===== config.mk =====
export PLATFORM = ihp-sg13g2
export DESIGN_NAME = mac_acc_engine
export DESIGN_NICKNAME = d
export VERILOG_FILES = /design/src/rtl/mac_acc_engine.sv
export SDC_FILE = /design/constraint.sdc
export NUM_CORES = 2
export LEC_CHECK = 0
export BUFFER_PORTS_ARGS = -buffer_cell sg13g2_buf_2
export CAP_MARGIN = 10
export CORE_ASPECT_RATIO = 1.75
export CORE_MARGIN = 18
export CORE_UTILIZATION = 40
export CTS_BUF_LIST = sg13g2_buf_16
export DETAILED_ROUTE_END_ITERATION = 16
export PLACE_DENSITY = 0.66
export SKIP_CTS_REPAIR_TIMING = 1
export SLEW_MARGIN = 40
export SYNTH_ARGS = -nofsm -noshare
export SYNTH_HDL_FRONTEND = slang
export SYNTH_SLANG_ARGS = --single-unit

===== constraint.sdc =====
create_clock -name clk_pe -period 6.5 [get_ports clk_pe]
set_input_delay 0 -clock clk_pe [delete_from_list [all_inputs] [get_ports clk_pe]]
set_output_delay 0 -clock clk_pe [all_outputs]
set_load 0.02 [all_outputs]

===== src/rtl/mac_acc_engine.sv =====
// -----------------------------------------------------------------------------
// mac_acc_engine
//
// Purpose:
//   Dot-product accumulator in the PE clock domain. Incoming 256-bit words
//   (LANES signed DW-bit operand pairs each) are buffered in a small FIFO,
//   because the upstream stage cannot be stalled. A job started with a length
//   pops that many words, multiplies each operand pair, sums the lane products
//   and accumulates them. One signed ACC_W-bit result per job is presented
//   through a valid/ready handshake.
//
// Ports:
//   clk_pe          in   PE clock, the only clock of the block
//   rst_n           in   asynchronous, active-low reset
//   data_valid_i    in   input word valid, one cycle per word
//   data_i          in   input word; lane k: a = [16k+7:16k], b = [16k+15:16k+8]
//   start_i         in   job start request (honoured only when idle)
//   cfg_len_i       in   number of words in the job, sampled on start
//   result_valid_o  out  job result available
//   result_o        out  accumulated signed dot product (wraps modulo 2^ACC_W)
//   result_ready_i  in   consumer accepts the result
//   busy_o          out  engine is not idle
//   fifo_full_o     out  FIFO holds FIFO_DEPTH entries
//   overflow_o      out  sticky: a word was dropped because the FIFO was full
// -----------------------------------------------------------------------------
module mac_acc_engine #(
    parameter int LANES      = 16,
    parameter int DW         = 8,
    parameter int ACC_W      = 32,
    parameter int LEN_W      = 8,
    parameter int FIFO_DEPTH = 4
) (
    input  logic                     clk_pe,
    input  logic                     rst_n,
    input  logic                     data_valid_i,
    input  logic [LANES*2*DW-1:0]    data_i,
    input  logic                     start_i,
    input  logic [LEN_W-1:0]         cfg_len_i,
    output logic                     result_valid_o,
    output logic [ACC_W-1:0]         result_o,
    input  logic                     result_ready_i,
    output logic                     busy_o,
    output logic                     fifo_full_o,
    output logic                     overflow_o
);

    localparam int DATA_W = LANES * 2 * DW;
    localparam int PTR_W  = $clog2(FIFO_DEPTH);
    localparam int PROD_W = 2 * DW;
    localparam int SUM_W  = PROD_W + $clog2(LANES);

    typedef enum logic [1:0] {
        IDLE  = 2'd0,
        RUN   = 2'd1,
        DRAIN = 2'd2,
        DONE  = 2'd3
    } state_t;

    state_t state_q, state_d;

    // FIFO storage and pointers; pointers carry one extra wrap bit so that
    // full and empty can be told apart without a separate counter.
    logic [DATA_W-1:0] mem_q [FIFO_DEPTH];
    logic [PTR_W:0]    wr_ptr_q, rd_ptr_q;
    logic              fifo_empty, fifo_full;
    logic              pop, push, drop;
    logic [DATA_W-1:0] head;

    // Job bookkeeping
    logic [LEN_W-1:0]  len_q, cnt_q;
    logic              start_acc;
    logic              last_pop;
    logic              ovf_q;

    // Datapath pipeline
    logic signed [PROD_W-1:0] op_a [LANES];
    logic signed [PROD_W-1:0] op_b [LANES];
    logic signed [PROD_W-1:0] prod_d [LANES];
    logic signed [PROD_W-1:0] prod_q [LANES];
    logic                     s1_valid_q;
    logic signed [SUM_W-1:0]  lane_sum;
    logic [ACC_W-1:0]         acc_q;

    assign fifo_empty = (wr_ptr_q == rd_ptr_q);
    assign fifo_full  = (wr_ptr_q[PTR_W] != rd_ptr_q[PTR_W]) &&
                        (wr_ptr_q[PTR_W-1:0] == rd_ptr_q[PTR_W-1:0]);
    assign head       = mem_q[rd_ptr_q[PTR_W-1:0]];

    // A word is consumed every RUN cycle that finds data waiting. A push is
    // only refused when the FIFO is full and nothing leaves it this cycle.
    assign pop       = (state_q == RUN) && !fifo_empty;
    assign push      = data_valid_i && (!fifo_full || pop);
    assign drop      = data_valid_i && fifo_full && !pop;
    assign start_acc = (state_q == IDLE) && start_i;
    assign last_pop  = pop && ((cnt_q + LEN_W'(1)) == len_q);

    // FIFO word storage; the contents need no reset because the pointers
    // decide what is valid.
    always_ff @(posedge clk_pe) begin
        if (push) begin
            mem_q[wr_ptr_q[PTR_W-1:0]] <= data_i;
        end
    end

    // FIFO pointers
    always_ff @(posedge clk_pe or negedge rst_n) begin
        if (!rst_n) begin
            wr_ptr_q <= '0;
            rd_ptr_q <= '0;
        end else begin
            if (push) begin
                wr_ptr_q <= wr_ptr_q + 1'b1;
            end
            if (pop) begin
                rd_ptr_q <= rd_ptr_q + 1'b1;
            end
        end
    end

    // Sticky overflow: a drop in the same cycle as a start still sets it, so
    // the new job never hides a word lost at its own start.
    always_ff @(posedge clk_pe or negedge rst_n) begin
        if (!rst_n) begin
            ovf_q <= 1'b0;
        end else if (drop) begin
            ovf_q <= 1'b1;
        end else if (start_acc) begin
            ovf_q <= 1'b0;
        end
    end

    // Job length is latched at start; the word counter counts pops.
    always_ff @(posedge clk_pe or negedge rst_n) begin
        if (!rst_n) begin
            len_q <= '0;
            cnt_q <= '0;
        end else if (start_acc) begin
            len_q <= cfg_len_i;
            cnt_q <= '0;
        end else if (pop) begin
            cnt_q <= cnt_q + LEN_W'(1);
        end
    end

    // State register
    always_ff @(posedge clk_pe or negedge rst_n) begin
        if (!rst_n) begin
            state_q <= IDLE;
        end else begin
            state_q <= state_d;
        end
    end

    // Next-state logic. The last word's product is registered on the pop
    // edge and accumulated on the following (DRAIN) edge, so a single DRAIN
    // cycle lets the two pipeline edges complete before DONE shows the sum.
    always_comb begin
        state_d = state_q;
        case (state_q)
            IDLE: begin
                if (start_i) begin
                    state_d = (cfg_len_i == '0) ? DONE : RUN;
                end
            end
            RUN: begin
                if (last_pop) begin
                    state_d = DRAIN;
                end
            end
            DRAIN: begin
                state_d = DONE;
            end
            DONE: begin
                if (result_ready_i) begin
                    state_d = IDLE;
                end
            end
            default: begin
                state_d = IDLE;
            end
        endcase
    end

    // Stage 1 products: operands are sign-extended to the product width first
    // so the multiply is done entirely at full signed width.
    always_comb begin
        for (int k = 0; k < LANES; k++) begin
            op_a[k]   = {{DW{head[k*2*DW+DW-1]}},   head[k*2*DW +: DW]};
            op_b[k]   = {{DW{head[k*2*DW+2*DW-1]}}, head[k*2*DW+DW +: DW]};
            prod_d[k] = op_a[k] * op_b[k];
        end
    end

    // Stage 1 register, captured on the edge that pops the word
    always_ff @(posedge clk_pe or negedge rst_n) begin
        if (!rst_n) begin
            s1_valid_q <= 1'b0;
            for (int k = 0; k < LANES; k++) begin
                prod_q[k] <= '0;
            end
        end else begin
            s1_valid_q <= pop;
            if (pop) begin
                for (int k = 0; k < LANES; k++) begin
                    prod_q[k] <= prod_d[k];
                end
            end
        end
    end

    // Stage 2 adder tree; the sum width leaves room for LANES full-scale
    // products without losing the sign.
    always_comb begin
        lane_sum = '0;
        for (int k = 0; k < LANES; k++) begin
            lane_sum = lane_sum +
                       {{(SUM_W-PROD_W){prod_q[k][PROD_W-1]}}, prod_q[k]};
        end
    end

    // Accumulator: cleared on start, wraps naturally on overflow
    always_ff @(posedge clk_pe or negedge rst_n) begin
        if (!rst_n) begin
            acc_q <= '0;
        end else if (start_acc) begin
            acc_q <= '0;
        end else if (s1_valid_q) begin
            acc_q <= acc_q + {{(ACC_W-SUM_W){lane_sum[SUM_W-1]}}, lane_sum};
        end
    end

    assign result_valid_o = (state_q == DONE);
    assign result_o       = acc_q;
    assign busy_o         = (state_q != IDLE);
    assign fifo_full_o    = fifo_full;
    assign overflow_o     = ovf_q;

endmodule


Word level (Yosys, flattened, before mapping). Memory sizes are Yosys's and may differ from the RTL's. Cells that the tools add are included.

Register bits: 314. RAM bits: 1024. Bits of input ports: 269. Output and inout bits: 36. Memories kept: 1.

Memory list: mem_q (depth 4, bits a word 256, read ports 1, clocked after memory_dff 0, wr ports 1, RTL line 63) `logic [DATA_W-1:0] mem_q [FIFO_DEPTH];`.

$add $sub $neg: 19. Multipliers: 16. Eq/ne operators: 10. Muxes and demuxes: 13. Reduce and logical (&&, ||, !) cells: 18.

Operators with widths (count): 8-bit by 8-bit multiplier with 16-bit output (16); 20-bit adder (11); 32-bit 2-to-1 mux (2); 32-bit adder (1); 19-bit by 16-bit adder with 20-bit output (1); 18-bit by 16-bit adder with 19-bit output (1); 17-bit by 16-bit adder with 18-bit output (1); 16-bit by 16-bit adder with 17-bit output (1); 8-bit 2-to-1 mux (2); 8-bit by 1-bit adder with 8-bit output (second input constant) (1); 8-bit equality test (1); 8-bit zero test (1); 2-bit 2-to-1 mux (4); 2-bit one-hot mux with 4 select lines (1); 2-bit nonzero test (4); 1-bit logical AND (7); 3-bit by 1-bit adder with 3-bit output (second input constant) (2); 2-bit equality test (second input constant) (2); 1-bit 2-to-1 mux (4); 2-bit inequality test (second input constant) (2); 3-bit equality test (1); 1-bit zero test (3); 3-bit AND reduction (1); 2-bit by 1-bit equality test with 1-bit output (second input constant) (1); 5 further kinds (5).

Longest topological paths before layout.
Depth after elaboration: 18. Mapped depth: 43. Depth with buffers taken out: 26.

Worst setup path after synthesis. No wires, ideal clock.

Path kind: register -> register. Start: reg prod_q[165] (netlist name). End: reg acc_q[30], in the netlist result_o[30]. Arrival: 4.408 ns. Required time: 6.379 ns. Setup slack: 1.972 ns. Stages on the path, launching flop included: 43. Path buffers: 16. Period minus slack after synthesis: 4.528 ns. Cells stage by stage: dfrbpq_1 > buf_2 > xnor2_1 > xnor2_1 > o21ai_1 > buf_1 > and4_1 > or3_1 > buf_4 > and3_2 > buf_4 > o21ai_1 > buf_2 > xnor2_1 > xnor2_1 > and3_2 > buf_4 > or2_1 > (+7 left out) > buf_4 > nand3b_1 > buf_4 > nand4_1 > a22oi_1 > buf_4 > o21ai_1 > buf_2 > a21oi_1 > a221oi_1 > buf_2 > a221oi_1 > buf_8 > and4_1 > buf_2 > a22oi_1 > xor2_1 > nor2_2.

Longest elaborated chain between the ends: 14.

RTL lines: from (decl) (RTL line 79) `logic signed [PROD_W-1:0] prod_q [LANES];`; from (signal, indexed assignment) (RTL line 205) `prod_q[k] <= prod_d[k];`; 20-bit adder (11 in series) (RTL line 216) `lane_sum = lane_sum +`; 32-bit adder (RTL line 228) `acc_q <= acc_q + {{(ACC_W-SUM_W){lane_sum[SUM_W-1]}}, lane_sum};`; 32-bit 2-to-1 mux (RTL line 227) `end else if (s1_valid_q) begin`; 32-bit 2-to-1 mux (RTL line 225) `end else if (start_acc) begin`; to (signal assigned) (RTL line 228); to (decl) (RTL line 82) `logic [ACC_W-1:0] acc_q;`.

No other way between the ends. The select of a mux whose other input is x is not followed. A chain may end at the register's enable or synchronous reset.

Worst setup path in the final report.
Start: reg prod_q[215] (netlist name). End: reg acc_q[27], in the netlist result_o[27].

Longest elaborated chain between the ends: 17.

RTL lines (RTL line): 17-bit by 16-bit adder with 18-bit output (216); 18-bit by 16-bit adder with 19-bit output (216); 19-bit by 16-bit adder with 20-bit output (216); 20-bit adder (11 in series) (216); 32-bit adder (228); 32-bit 2-to-1 mux (227); 32-bit 2-to-1 mux (225).

No other way between the ends. The select of a mux whose other input is x is not followed.

==> impl_metrics.tcl <==
set metrics [dict create \
    maxCapViolCount 0 \
    ant_nets 0 \
    rsz0062_at_grt "no" \
    critPathMaxFanout 8 \
    worstPathArrival_ns 5.86 \
    ys_seq_elements 1338 \
    ctsLongestPathBuffers 4 \
    status "complete, no violations" \
    ios 305 \
    syn_to_final_growth_pct 9.641 \
    row_count 253 \
    drive_gt1_frac 0.03994 \
    wl_metal2_um 251000 \
    htreeDepth 5 \
    max_stage_delay_ns 0.51 \
    taps 0 \
    place_inst 14910 \
    drv_fanout 0 \
    root_buffer "buf_16" \
    multiInputGateArea_mm2 0.1274 \
    hold_viol 0 \
    route.detailed.wl_per_inst_um 28.94 \
    grt_pass1_wl_um 659600 \
    drc 0 \
    wirelength_um 454400 \
    crit_slowest_cell "a221oi_1" \
    hpwl_um 365900 \
    antenna_found_initial 9 \
    wl_metal4_um 28400 \
    routed_via_density 6.348 \
    synthCells 14720 \
    worst_slew_pin_slew_ns 1.157 \
    cts_buffers 209 \
    post-route-period-util 0.8550 \
    finClkSkew_ns 0.02690 \
    hold_class "input port to register" \
    synth_ff_type "dfrbpq_1" \
    drv_slew 0 \
    wl_metal3_um 174900 \
    synth.largest_area_cell "dfrbpq_1" \
    endpoint_kind "register" \
    layout_commonest_cell "nand2_1" \
    core-area_mm2 0.5247 \
    via_count 99670 \
    synth_top_area_frac 0.3107 \
    final_nets 15940 \
    synth_area_leaders "dfrbpq_1, xnor2_1, mux2_1, nand2_1, o21ai_1" \
    tns_ns 0 \
    relSlewSlack 0.5385 \
    grt_pass1_vias 91200 \
    drt-pass1-iter-count 5 \
    required_ns 6.80 \
    die_x_um 585.0 \
    fillers 31170 \
    globalplace.congestion 0.5067 \
    final-setup-viol-count 0 \
    fmax_mhz 179.9 \
    fin_util 0.4409 \
    post-route-cell-area_mm2 0.2313 \
    synth.distinct_cells 40 \
    final_cells 15700 \
    start_kind "register" \
    yosys_warnings 1 \
    start_util 0.4021 \
    grt_start_max_net_pins 9 \
    clk_pin_slew_ns 0.02 \
    die_y_um 996.8 \
    mostFrequentLayoutCells "nand2_1, xnor2_1, o21ai_1, dfrbpq_1, mux2_1" \
    drt_iter0_markers 6517 \
    critPathMostFrequentCell "o21ai_1" \
    clock_latency_ns 0.45 \
    finalCriticalPeriod_ns 5.557 \
    seq_area_frac_synth 0.3107 \
    cts_tree "built" \
    cts_sinks 1338 \
    place_area_mm2 0.2116 \
    postSynthAreaPerCell_um2 14.34 \
    grt_usage 0.09434 \
    grt_overflow 0 \
    final-seq-area_mm2 0.06555 \
    critPathKind "register to register" \
    die_area_mm2 0.5831 \
    portBuffers 304 \
    syn_area_mm2 0.2110 \
]
==> synth_stat cells (219+ instances only) <==
cell type and count:
xor2_1 472, a22oi_1 243, nand2b_1 306, nor2_1 1083, nand2_1 1902, buf_1 1674
xnor2_1 1772, dfrbpq_1 1338, mux2_1 1099, buf_2 237, o21ai_1 1467, a21oi_1 716
nand3_1 219, mux4_1 256, a21o_1 323, inv_1 341, and2_1 264
==> flip-flops by register name, indices dropped and copies added (netlist names) <==
signal and flops:
rd_ptr_q 3, len_q 8, state_q 2, overflow_o 1, result_o 32, prod_q 256
mem_q 1024, s1_valid_q 1, wr_ptr_q 3, cnt_q 8
==> cells by family (layout without fill, tap and decap cells) <==
kind of cell / Yosys count / in the layout / synth area share
simple gates: 4540 / 4540 / 0.1747
compound gates: 2865 / 2865 / 0.1338
buf+inv: 2375 / 2334 / 0.08562
xor+xnor: 2244 / 2244 / 0.1544
mux: 1355 / 1355 / 0.1407
flops: 1338 / 1338 / 0.3107
other cells: 1 / 1025 / 0.00003440
==> metal layers <==
layer | global-route usage | vias to the layer above | share of wire
Metal1 | - | 50760 | -
Metal4 | 0.005434 | 16 | 0.062
Metal5 | 0.0002355 | - | 0.00022
Metal2 | 0.2503 | 45740 | 0.55
Metal3 | 0.1331 | 3157 | 0.38
==> layout make-up <==
| cell class | count | share of cell area |
|---|---|---|
| Antenna cell | 1 | 0.00002353 |
| Timing Repair Buffer | 1756 | 0.08006 |
| Clock inverter | 3 | 0.0001020 |
| Inverter | 342 | 0.008055 |
| Tie cell | 1024 | 0.03213 |
| Multi-Input combinational cell | 11000 | 0.5506 |
| Sequential cell | 1338 | 0.2834 |
| Clock buffer | 233 | 0.04569 |
==> metrics by stage <==
| stage | setup WS [ns] | hold slack (ns) |
|---|---|---|
| 2_1_floorplan | 1.972 | 0.08152 |
| 3_3_place_gp | 0.9717 | 0.1615 |
| 3_5_place_dp | 0.8932 | 0.1628 |
| 4_1_cts | 0.8824 | -0.4902 |
| 5_1_grt | 0.3450 | -0.006130 |
| 6_report | 0.9428 | 0.2000 |
==> critical path: cells and delay by family (launching register included) <==
family	cells	cell delay (ns)
compound gates	13	2.51
xor+xnor	8	1.54
simple gates	5	0.69
buf+inv	2	0.45
flops	1	0.21
==> path summary, 6_finish.rpt <==
check	from	endpoint	slack (ns)	depth (start not counted)
max in group asynchronous	rst_n	prod_q[224]	4.59	9
max reg2reg	prod_q[215]	result_o[27]	0.94	28
min	data_i[92]	mem_q[0][92]	0.20	3
max	prod_q[215]	result_o[27]	0.94	28
min in group asynchronous	rst_n	prod_q[88]	0.24	2
min reg2reg	wr_ptr_q[2]	wr_ptr_q[2]	0.30	1
Power is left out: the tool's default activity adds up to more than one toggle a clock period on the data nets, which glitch-free logic cannot reach.
